$ cat config.mk
export PLATFORM = ihp-sg13g2
export DESIGN_NAME = xs3_seq_ctrl
export DESIGN_NICKNAME = d
export VERILOG_FILES = /design/src/rtl/xs3_pkg.sv /design/src/rtl/bin_to_xs3.sv /design/src/rtl/xs3_seq_ctrl.sv
export SDC_FILE = /design/constraint.sdc
export NUM_CORES = 1
export LEC_CHECK = 0
export ABC_AREA = 1
export BUFFER_PORTS_ARGS = -buffer_cell sg13g2_buf_2
export CAP_MARGIN = 25
export CORE_ASPECT_RATIO = 1.4
export CORE_MARGIN = 20
export CORE_UTILIZATION = 48
export DETAILED_ROUTE_END_ITERATION = 12
export GPL_TIMING_DRIVEN = 0
export PLACE_DENSITY = 0.86
export SLEW_MARGIN = 20
export SYNTH_ARGS = -nofsm -noshare
export SYNTH_HDL_FRONTEND = slang
export SYNTH_SLANG_ARGS = --single-unit
$ cat constraint.sdc
create_clock -name clk -period 1.05 [get_ports clk]
set_clock_uncertainty 0.1 [all_clocks]
set_input_delay 0.21 -clock clk [delete_from_list [all_inputs] [get_ports clk]]
set_output_delay 0.21 -clock clk [all_outputs]
set_load 0.01 [all_outputs]
$ cat src/rtl/xs3_pkg.sv
// Shared constants and state encoding for the BCD to excess-3 sequencing controller.
package xs3_pkg;

    localparam int unsigned DIGIT_W    = 4;
    localparam logic [3:0]  XS3_OFFSET = 4'd3;
    localparam logic [3:0]  BCD_MAX    = 4'd9;

    typedef enum logic [1:0] {
        S_IDLE = 2'd0,
        S_CONV = 2'd1,
        S_DONE = 2'd2
    } state_e;

endpackage

$ cat src/rtl/bin_to_xs3.sv
// Single-digit converter: adds the excess-3 offset to a 4-bit digit, 5-bit result.
module bin_to_xs3
    import xs3_pkg::*;
(
    input  logic [DIGIT_W-1:0] bin_i,
    output logic [DIGIT_W:0]   xs3_o
);

    assign xs3_o = {1'b0, bin_i} + {1'b0, XS3_OFFSET};

endmodule

$ cat src/rtl/xs3_seq_ctrl.sv
// Converts a packed BCD word to excess-3 one digit per cycle through one shared converter,
// with valid/ready handshakes on both sides and a non-BCD digit error flag.
module xs3_seq_ctrl
    import xs3_pkg::*;
#(
    parameter int unsigned NUM_DIGITS = 4
) (
    input  logic                          clk,
    input  logic                          rst_n,
    input  logic                          in_valid,
    output logic                          in_ready,
    input  logic [DIGIT_W*NUM_DIGITS-1:0] in_data,
    output logic                          out_valid,
    input  logic                          out_ready,
    output logic [DIGIT_W*NUM_DIGITS-1:0] out_data,
    output logic                          out_err
);

    localparam int unsigned IdxW  = (NUM_DIGITS > 1) ? $clog2(NUM_DIGITS) : 1;
    localparam int unsigned DataW = DIGIT_W * NUM_DIGITS;
    localparam logic [IdxW-1:0] LastIdx = IdxW'(NUM_DIGITS - 1);

    state_e              state_q;
    logic [IdxW-1:0]     idx_q;
    logic [DataW-1:0]    src_q;
    logic [DataW-1:0]    res_q;
    logic                err_q;

    logic [DIGIT_W-1:0]  cur_digit;
    logic [DIGIT_W:0]    conv_out;

    assign cur_digit = src_q[idx_q*DIGIT_W +: DIGIT_W];

    bin_to_xs3 u_conv (
        .bin_i (cur_digit),
        .xs3_o (conv_out)
    );

    always_ff @(posedge clk or negedge rst_n) begin
        if (!rst_n) begin
            state_q <= S_IDLE;
            idx_q   <= '0;
            src_q   <= '0;
            res_q   <= '0;
            err_q   <= 1'b0;
        end else begin
            unique case (state_q)
                S_IDLE: begin
                    if (in_valid) begin
                        src_q   <= in_data;
                        res_q   <= '0;
                        err_q   <= 1'b0;
                        idx_q   <= '0;
                        state_q <= S_CONV;
                    end
                end
                S_CONV: begin
                    // Carry out (bit 4) only occurs for digits 13..15 and is dropped.
                    res_q[idx_q*DIGIT_W +: DIGIT_W] <= conv_out[DIGIT_W-1:0];
                    err_q <= err_q | (cur_digit > BCD_MAX);
                    if (idx_q == LastIdx) begin
                        state_q <= S_DONE;
                    end else begin
                        idx_q <= idx_q + 1'b1;
                    end
                end
                S_DONE: begin
                    if (out_ready) begin
                        state_q <= S_IDLE;
                    end
                end
                default: state_q <= S_IDLE;
            endcase
        end
    end

    assign in_ready  = (state_q == S_IDLE);
    assign out_valid = (state_q == S_DONE);
    assign out_data  = res_q;
    assign out_err   = err_q;

endmodule

==> metrics.md, run 1 <==
| Metric | Value |
|---|---|
| Outcome | finished with violations |
| Global-route wire length before repair | 8220 um |
| Power density over the cells | 1560 nW/um^2 |
| Half-perimeter wire length after detailed placement | 4160 um |
| Floorplan die height | 134 um |
| Worst skew pair latency | between 0.2 and 0.25 ns |
| Post-synthesis register bit count | 37 |
| Static leakage | ~160 nW |
| Fraction of layout instances using a drive strength above 1 | slightly below 40% |
| Number of buffers added by the clock tree synthesis step | 9 |
| Actual slew at the worst max-slew pin | 0.229 ns |
| Number of antenna-violating nets in the routed design | 0 |
| List of most frequent post-synthesis cells | sg13g2_dfrbpq_1 (37), sg13g2_nand2_1 (30), sg13g2_nor2_1 (18), sg13g2_inv_1 (16), sg13g2_nand3_1 (14) |
| Area of the die | 14400 sq um |
| Path class of the lowest-slack min-delay path | in -> reg |
| Overall routed net length | 5540 um |
| Data required time at the worst endpoint | about 1.1 ns |
| Total standard cell area after synthesis | around 3000 sq um |
| CTS Sinks | 37 |
| Weighted congestion reported at the end of routability-driven placement | a little under 0.5 |
| Core area | 6050 sq um |
| Final clock period utilization by the worst path | 112% |
| Clock H-tree levels | 3 |
| Average cell area after synthesis | ~18 sq um |
| Leading cell type by number of instances after synthesis | sg13g2_dfrbpq_1 |
| Max-fanout violation count | 0 |
| Overall via count from detail_route | 1298 |
| Placed instance area | ~3400 sq um |
| DP Cell Count | about 220 |
| Failing checks | setup timing |
| Cell area after layout | roughly 3800 sq um |
| FMAX | 0.854 GHz |
| Remaining global-route overflow | 0 |
| Worst setup path category | reg -> reg |
| Area contributors post-synth | sg13g2_dfrbpq_1 (60%), sg13g2_nand2_1 (7.2%), sg13g2_mux2_1 (7.2%) |
| Number of antenna violations at the first check in global routing | 0 |
| Length of the first detailed-routing pass in iterations | 4 |
| Diodes inserted | 0 |
| DRC violation count after routing | 0 |
| I/O pin cnt | 39 |
| Root buffer selected by CTS | sg13g2_buf_4 |
| Share of the synthesized area in compound gates (AO/OA/AOI/OAI) | around 7% |
| GR Util All Layers | ~5.6% |
| Bufs on Longest Clock Path | 2 |
| TritonCTS clock tree | done |
| Largest fanout on the critical path | 8 |
| Final Instance Count excl. Fillers | between 200 and 250 |
| Mapped Cells | around 170 |
| Post-detailed-route via-to-cell ratio | ~5.3 |
| Final net count | 263 |
| Net count of the mapped netlist | about 190 |
| Total power | ~6 mW |
| Number of warnings issued by yosys | 1 |
| Via count of the first global-routing pass | roughly 1300 |
| Slew Limit Headroom | approximately nine tenths |
| Clock-pin slew of the registers on the worst-case setup and hold paths | around 0.04 ns |
| Largest net degree at the start of global routing | 9 |
| Simple-gate area share of the yosys netlist | between 10% and 20% |
| Number of buffers inserted by port buffering | 38 |
| Routed wirelength normalized by instance count | approximately 23 um |
| Final Setup Violations | 13 |
| Max_cap viols | 0 |
| Tap cell count | 0 |
| Top cell type by total area after synthesis | sg13g2_dfrbpq_1 |
| Post-route minimum period | around 1.2 ns |
| IR Drop Worst-Case VDD | approximately 32 mV |
| Xor/xnor cell area share of the yosys netlist | less than 1% |
| Count of different cell masters after synthesis | 19 |
| Worst Setup End Kind | register |
| Number of DRC markers in iteration 0 | 80 |
| Final worst slack | -0.121 ns |
| P&R area growth vs syn | 25.7% |
| Fraction of synthesized area in multiplexers | between 7 and 8% |
| Top FF cell, synth | sg13g2_dfrbpq_1 |
| CTS Hold Bufs | 0 |
| Main combinational cell family by area after synthesis | simple AND/OR/NAND/NOR gates |
| Sequential cell area fraction in the yosys report | ~60% |
| Data arrival time of the critical path | 1.17 ns |
| Share of the synthesized area in the top cell type | between 50% and 60% |
| Worst Setup Start Kind | register |
| Final hold violation count | 0 |
| Die X-Extent | ~110 um |
| Final count of pins violating max slew | 0 |
| Cell row count | 24 |
| Initial cell density of the core | 50.1% |
| Unrepaired setup endpoints after global routing | yes |
## per-layer routing
layer   wire length [um]  GRT usage [%]  vias up
Metal1                 -              -      723
Metal2              3290           15.5      548
Metal3              2050           7.64       27
Metal4               196              0        0
Metal5                 0              0        -
## worst max-delay path, cell delays in order, from the launching register on
cell	delay [ns]
sg13g2_dfrbpq_2	0.20
sg13g2_buf_8	0.08
sg13g2_buf_1	0.08
sg13g2_nand2_2	0.11
sg13g2_nor2_2	0.08
sg13g2_a21oi_2	0.04
sg13g2_nand2_2	0.04
sg13g2_nand3_1	0.17
sg13g2_nand3_1	0.09
sg13g2_nand2_1	0.05
## final cells by class
type                            count  area [sq um]
Buffer                              2          16.3
Clock buffer                        9           131
Clock inverter                      3          16.3
Fill cell                         312          2240
Inverter                           18           112
Multi-Input combinational cell    111          1140
Sequential cell                    37          1820
Timing Repair Buffer               64           582
## timing repair
action | in CTS | in global routing
pin swaps | 17 | 15
setup buffers | 10 | 10
cloned | 0 | 0
gates resized for setup | 14 | 23
setup endpoints to repair | 32 | 31
## final timing paths
check / slack [ns] / to / cells after the start / start
max in group asynchronous: 0.10 / src_q[1] / 4 / rst_n
max: -0.12 / out_data[7] / 9 / idx_q[1]
min: 0.07 / src_q[11] / 3 / in_data[11]
max reg2reg: -0.12 / out_data[7] / 9 / idx_q[1]
min reg2reg: 0.19 / out_data[2] / 2 / out_data[2]
min in group asynchronous: 0.20 / out_data[9] / 2 / rst_n
## report_power, final
part           switching [mW]  total [mW]  internal [mW]
combinational            1.29        2.36           1.07
sequential              0.213        2.96           2.75
clock                   0.296       0.618          0.322
## metrics by stage
stage          hold slack, ns  worst slack [ns]  setup TNS (ns)  util [%]
2_1_floorplan           0.169            0.0243               0         -
3_3_place_gp            0.179            -0.117           -1.14      55.8
3_5_place_dp            0.181            -0.344           -7.82      56.9
4_1_cts                0.0604            -0.111           -1.06      60.7
5_1_grt                0.0599            -0.215           -2.60      63.0
6_report               0.0694            -0.121           -1.22      63.0
## cell usage in the layout (no fill, tap or decap)
cell type / netlist / layout
sg13g2_nor2_2: 3 / 15
sg13g2_o21ai_1: 13 / 13
sg13g2_buf_1: 1 / 19
sg13g2_nor2_1: 18 / 6
sg13g2_nand3_1: 14 / 14
sg13g2_inv_1: 16 / 13
sg13g2_a21oi_2: 0 / 3
sg13g2_a21oi_1: 9 / 6
sg13g2_mux2_1: 12 / 12
sg13g2_nand2_2: 6 / 11
sg13g2_dfrbpq_2: 0 / 2
sg13g2_buf_2: 1 / 44
sg13g2_nand2b_1: 1 / 1
sg13g2_nand2_1: 30 / 25
sg13g2_buf_8: 0 / 2
sg13g2_a21o_1: 1 / 1
sg13g2_inv_2: 2 / 8
sg13g2_nor2b_1: 2 / 1
sg13g2_buf_4: 0 / 10
sg13g2_dfrbpq_1: 37 / 35
sg13g2_xnor2_1: 1 / 1
sg13g2_nor2b_2: 0 / 1
sg13g2_xor2_1: 1 / 1
## registers in the layout, summed over array words and instances (netlist names)
name,count
out_data,16
src_q,16
idx_q,2
state_q,2
out_err,1
## cell families (layout without fill, tap and decap cells)
| kind of cell | Yosys count | after routing |
|---|---|---|
| compound gates | 23 | 23 |
| flops | 37 | 37 |
| mux | 12 | 12 |
| simple gates | 74 | 74 |
| buf+inv | 21 | 96 |
| xor+xnor | 2 | 2 |
(Power assumes the default switching activity.)
==> run 2: changes to the inputs <==
--- a/config.mk
+++ b/config.mk
@@ -10,10 +10,10 @@
 export CAP_MARGIN = 25
 export CORE_ASPECT_RATIO = 1.4
 export CORE_MARGIN = 20
-export CORE_UTILIZATION = 48
+export CORE_UTILIZATION = 54
 export DETAILED_ROUTE_END_ITERATION = 12
 export GPL_TIMING_DRIVEN = 0
-export PLACE_DENSITY = 0.86
+export PLACE_DENSITY = 0.91
 export SLEW_MARGIN = 20
 export SYNTH_ARGS = -nofsm -noshare
 export SYNTH_HDL_FRONTEND = slang
==> constraint.sdc (replaced) <==
create_clock -name clk -period 1.3 [get_ports clk]
set_clock_uncertainty 0.1 [all_clocks]
set_input_delay 0.26 -clock clk [delete_from_list [all_inputs] [get_ports clk]]
set_output_delay 0.26 -clock clk [all_outputs]
set_load 0.01 [all_outputs]
==> metrics.md, run 2 (synthesis gave the netlist of run 1 again) <==
| Metric | Value |
|---|---|
| Cell row count | 22 |
| Worst skew pair latency | approximately 0.22 ns |
| Post-detailed-route via-to-cell ratio | between 5 and 6 |
| Register area | between 1500 and 2000 sq um |
| Most common cell after layout, fill and taps aside | sg13g2_buf_2 |
| Busiest layer in global routing | Metal2 |
| Total power | 4.56 mW |
| Tap cell count | 0 |
| Post-route minimum period | ~1.2 ns |
| IR Drop Worst-Case VDD | between 15 and 20 mV |
| Root buffer selected by CTS | sg13g2_buf_4 |
| Actual slew at the worst max-slew pin | about 0.24 ns |
| P&R area growth vs syn | 20.0% |
| Diodes inserted | 0 |
| Half-perimeter wire length after detailed placement | between 4000 and 5000 um |
| Metal2 layer usage reported by global route | 16.6% |
| Overall routed net length | 5360 um |
| Number of buffers added by the clock tree synthesis step | 9 |
| Placed instance area | roughly 3400 sq um |
| Final hold violation count | 0 |
| Number of DRC markers in iteration 0 | 68 |
| Overall via count from detail_route | ~1300 |
| DRC violation count after routing | 0 |
| CTS Sinks | 37 |
| Worst hold slack after final layout | 0.115 ns |
| Length of the first detailed-routing pass in iterations | 4 |
| Final Instance Count excl. Fillers | ~240 |
| Number of antenna violations at the first check in global routing | 0 |
| Final count of pins violating max slew | 0 |
| DP Cell Count | approximately 220 |
| Slew Limit Headroom | about nine tenths |
| Area of the die | about 13000 sq um |
| Largest net degree at the start of global routing | 9 |
| Post-Place Worst Slack | -0.119 ns |
| GR Util All Layers | 6.06% |
| Path class of the lowest-slack min-delay path | in -> reg |
| Outcome | finished, final reports clean |
| Multi-input logic area | around 1100 sq um |
| Floorplan die height | between 100 and 150 um |
| Global-route wire length before repair | ~8300 um |
| TritonCTS clock tree | done |
| Data arrival time of the critical path | between 1 and 1.5 ns |
| Worst Setup End Kind | register |
| Max_cap viols | 0 |
| Internal portion of total power | around 3.2 mW |
| Sequential cell fraction of total power | 52.5% |
| Most frequent cells in the layout | sg13g2_buf_2 (40), sg13g2_dfrbpq_1 (35), sg13g2_nand2_1 (27) |
| Proportion of power drawn by the clock network | a little over a tenth |
| Die X-Extent | 103 um |
| Clock-pin slew of the registers on the worst-case setup and hold paths | 0.04 ns |
| Fraction of layout instances using a drive strength above 1 | 28.5% |
| FMAX | 0.843 GHz |
| Worst setup path category | reg -> reg |
| I/O pin cnt | 39 |
| Remaining global-route overflow | 0 |
| Routed wirelength normalized by instance count | about 23 um |
| P_sw | approximately 1.4 mW |
| Part of the power in combinational logic | ~37% |
| Power density over the cells | approximately 1300 nW/um^2 |
| Final clock period utilization by the worst path | approximately 90% |
| Setup Total Neg Slack | 0 ns |
| Metal3 layer usage reported by global route | around 8.8% |
| Weighted congestion reported at the end of routability-driven placement | slightly above 0.5 |
| Post-Route Utilization | a little over two thirds |
| Cell area after layout | around 3600 sq um |
| Clock H-tree levels | 3 |
| # fillers | roughly 250 |
| Number of antenna-violating nets in the routed design | 0 |
| Static leakage | about 120 nW |
| Via count of the first global-routing pass | ~1300 |
| Data required time at the worst endpoint | around 1.3 ns |
| Largest fanout on the critical path | 8 |
| Number of buffers inserted by port buffering | 38 |
| Final Setup Violations | 0 |
| Final worst slack | 0.113 ns |
| Max-fanout violation count | 0 |
| Worst Setup Start Kind | register |
| Metal4 demand-to-capacity share in global routing | 0% |
| Initial cell density of the core | 58.0% |
| Fraction of power spent switching nets | roughly 30% |
| Final net count | 254 |
| Bufs on Longest Clock Path | 2 |
| Core area | 5230 sq um |
==> run 2: cell count changes in the layout (fill, tap and decap cells not counted), moves of 3 or more <==
| cell | before | now |
|---|---|---|
| sg13g2_inv_1 | 13 | 19 |
| sg13g2_inv_2 | 8 | 2 |
| sg13g2_nor2_2 | 15 | 3 |
| sg13g2_buf_1 | 19 | 16 |
| sg13g2_nor2_1 | 6 | 18 |
| sg13g2_buf_2 | 44 | 40 |
==> run 2: critical path: stages, from the launching register on <==
cell,delay [ns]
sg13g2_dfrbpq_2,0.21
sg13g2_buf_8,0.09
sg13g2_nor2_2,0.13
sg13g2_buf_1,0.11
sg13g2_a21oi_1,0.06
sg13g2_nand2_1,0.08
sg13g2_nand3_1,0.16
sg13g2_nand3_1,0.08
sg13g2_nand2_1,0.05
==> run 2: worst paths after layout <==
kind	from	endpoint	slack, ns	cells past startpoint
setup / recovery	idx_q[1]	out_data[7]	0.11	8
hold / removal	in_data[11]	src_q[11]	0.12	3
setup reg to reg	idx_q[1]	out_data[7]	0.11	8
hold reg to reg	out_data[14]	out_data[14]	0.19	2
max in group asynchronous	rst_n	out_data[11]	0.52	3
min in group asynchronous	rst_n	out_data[15]	0.26	2
==> run 2: layer usage <==
layer	part of all wire (%)	routed length, um	vias up
Metal5	0	0	-
Metal3	44	2350	18
Metal2	53	2870	576
Metal4	2.7	147	0
Metal1	-	-	709
==> run 2: final cells by class <==
cell class,instances,area share [%]
buffer,2,0.448
clock buffer,9,3.59
clock inverter,3,0.448
inverter,18,2.79
multi-input combinational,111,29.5
sequential,37,49.9
timing repair buffer,55,13.3
==> run 2: timing repair <==
item	CTS	global route
setup endpoints to repair	12	12
pin swaps	2	7
gates resized for setup	3	6
setup buffers	1	7
hold buffers	0	0
==> run 2: power groups by stage <==
stage          clock [mW]  sequential, mW  combinational [mW]
3_5_place_dp            0            2.40                1.54
4_1_cts             0.510            2.39                1.56
3_3_place_gp            0            2.39                1.46
6_report            0.498            2.39                1.67
2_1_floorplan           0            2.39                1.06
5_1_grt             0.555            2.44                1.86
==> run 3: changes to the inputs <==
==> constraint.sdc (replaced) <==
create_clock -name clk -period 1.3 [get_ports clk]
set_clock_uncertainty 0.1 [all_clocks]
set_input_delay 0.065 -clock clk [delete_from_list [all_inputs] [get_ports clk]]
set_output_delay 0.065 -clock clk [all_outputs]
set_load 0.01 [all_outputs]
==> metrics.md, run 3 (synthesis gave the netlist of run 1 again) <==
| Metric | Value |
|---|---|
| Fraction of layout instances using a drive strength above 1 | around a quarter |
| Metal2 layer usage reported by global route | roughly 18% |
| Clock-pin slew of the registers on the worst-case setup and hold paths | roughly 0.040 ns |
| Final clock period utilization by the worst path | between 90% and 100% |
| Final Setup Violations | 0 |
| Worst skew pair latency | approximately 0.22 ns |
| Most common cell after layout, fill and taps aside | sg13g2_buf_2 |
| Most frequent cells in the layout | sg13g2_buf_2 (40), sg13g2_dfrbpq_1 (35), sg13g2_nand2_1 (27) |
| Number of antenna violations at the first check in global routing | 0 |
| End point of the critical path | out_data[15] |
| First element of the critical path | idx_q[1] |
| Clock H-tree levels | 3 |
| Number of buffers inserted by port buffering | 38 |
| Worst setup path category | reg -> reg |
| I/O pin cnt | 39 |
| Worst Setup Start Kind | register |
| Final count of pins violating max slew | 0 |
| Final net count | approximately 270 |
| Remaining global-route overflow | 0 |
| Data required time at the worst endpoint | between 1 and 1.5 ns |
| Largest fanout on the critical path | 8 |
| Path class of the lowest-slack min-delay path | in -> async |
| GR Util All Layers | around 6.5% |
| Weighted congestion reported at the end of routability-driven placement | between 0.5 and 0.6 |
| Outcome | finished, final reports clean |
| Floorplan die height | about 130 um |
| Post-detailed-route via-to-cell ratio | 5.49 |
| Die X-Extent | 103 um |
| Capture instance of the worst register-to-register path | out_data[15] |
| Root buffer selected by CTS | sg13g2_buf_4 |
| Cell area after layout | slightly below 4000 sq um |
| Overall routed net length | between 5000 and 6000 um |
| Sum of Metal4 wire segment lengths after detailed routing | roughly 190 um |
| CTS Sinks | 37 |
| Post-Place Worst Slack | -0.119 ns |
| FMAX | 0.846 GHz |
| Metal3 layer usage reported by global route | around 8.9% |
| Number of DRC markers in iteration 0 | 79 |
| Diodes inserted | 0 |
| IR Drop Worst-Case VDD | roughly 17 mV |
| P&R area growth vs syn | 29.2% |
| Routed wirelength normalized by instance count | between 20 and 25 um |
| Max-fanout violation count | 0 |
| Initial cell density of the core | about three fifths |
| Number of antenna-violating nets in the routed design | 0 |
| Length of the first detailed-routing pass in iterations | 4 |
| Bufs on Longest Clock Path | 2 |
| R2R cell count | 8 |
| Core area | approximately 5200 sq um |
| Post-Route Utilization | about three quarters |
| Final hold violation count | 0 |
| Slew Limit Headroom | between 90% and 100% |
| Power density over the cells | 1170 nW/um^2 |
| TritonCTS clock tree | done |
| Metal4 demand-to-capacity share in global routing | 0% |
| R2R setup slack | around 0.12 ns |
| Cell row count | 22 |
| Busiest layer in global routing | Metal2 |
| Via count of the first global-routing pass | roughly 1400 |
| Worst hold slack after final layout | 0.0654 ns |
| # fillers | 220 |
| Metal3 routed wirelength | around 2400 um |
| Static leakage | about 110 nW |
| Half-perimeter wire length after detailed placement | 4300 um |
| Total power | 4.60 mW |
| Metal2 WL | 3160 um |
| Final worst slack | 0.118 ns |
| Placed instance area | around 3400 sq um |
| Max_cap viols | 0 |
| Worst flop-to-flop path startpoint | idx_q[1] |
| Worst Setup End Kind | register |
| Tap cell count | 0 |
| Largest net degree at the start of global routing | 9 |
| Post-route minimum period | 1.18 ns |
| Area of the die | between 10000 and 15000 sq um |
| Number of buffers added by the clock tree synthesis step | 9 |
| Overall via count from detail_route | 1383 |
| DRC violation count after routing | 0 |
| Global-route wire length before repair | around 9000 um |
| Data arrival time of the critical path | 1.19 ns |
| Actual slew at the worst max-slew pin | about 0.24 ns |
## run 3: cell count changes in the layout (fill, tap and decap cells not counted), sizes merged
cell         delta
dlygate4sd3    +17
## run 3: per-stage QoR
| stage | instances | TNS (ns) |
|---|---|---|
| after floorplan | 169 | 0 |
| after global placement | 207 | 0 |
| after detailed placement | 216 | -1.01 |
| after CTS | 246 | 0 |
| after global routing | 252 | -0.00466 |
| final | 252 | 0 |
## run 3: what timing repair did
| item | in CTS | in global routing |
|---|---|---|
| pin swaps | 2 | 7 |
| endpoints found under the setup margin | 12 | 12 |
| gates resized for setup | 3 | 6 |
| endpoints found under the hold margin | 17 | 0 |
| setup buffers | 1 | 7 |
| hold buffers | 17 | 0 |
## run 3: final cells by class
type / count / area (sq um) / area share, %
Buffer: 2 / 16.3 / 0.416
Clock buffer: 9 / 131 / 3.33
Clock inverter: 3 / 16.3 / 0.416
Inverter: 18 / 102 / 2.59
Multi-Input combinational cell: 111 / 1080 / 27.4
Sequential cell: 37 / 1820 / 46.3
Timing Repair Buffer: 72 / 764 / 19.5
## run 3: power breakdown
part	internal [mW]	total, mW	switching (mW)
logic	0.744	1.71	0.966
registers	2.22	2.39	0.175
clock network	0.260	0.499	0.240
total	3.22	4.60	1.38
## run 3: how the worst min path moves through the flow
stage / slack (ns) / endpoint / depth (start not counted) / start
2_1_floorplan: 0.06 / idx_q[0] / 0 / rst_n
4_1_cts: 0.06 / out_data[15] / 2 / rst_n
3_3_place_gp: 0.14 / src_q[14] / 3 / in_data[14]
3_5_place_dp: 0.14 / src_q[11] / 3 / in_data[11]
5_1_grt: 0.07 / out_data[15] / 2 / rst_n
6_report: 0.07 / out_data[15] / 2 / rst_n
## run 3: per-layer routing
layer   share of wire [%]  vias up
Metal3                 41       25
Metal4                3.3        0
Metal2                 55      613
Metal1                  -      745
Metal5                  0        -
## run 3: worst max-delay path, cell delays in order (launching register included)
cell,delay (ns)
sg13g2_dfrbpq_2,0.21
sg13g2_buf_8,0.09
sg13g2_nor2_2,0.13
sg13g2_buf_1,0.11
sg13g2_a21oi_1,0.06
sg13g2_nand2_1,0.08
sg13g2_nand3_1,0.16
sg13g2_nand3_1,0.09
sg13g2_nand2_1,0.05
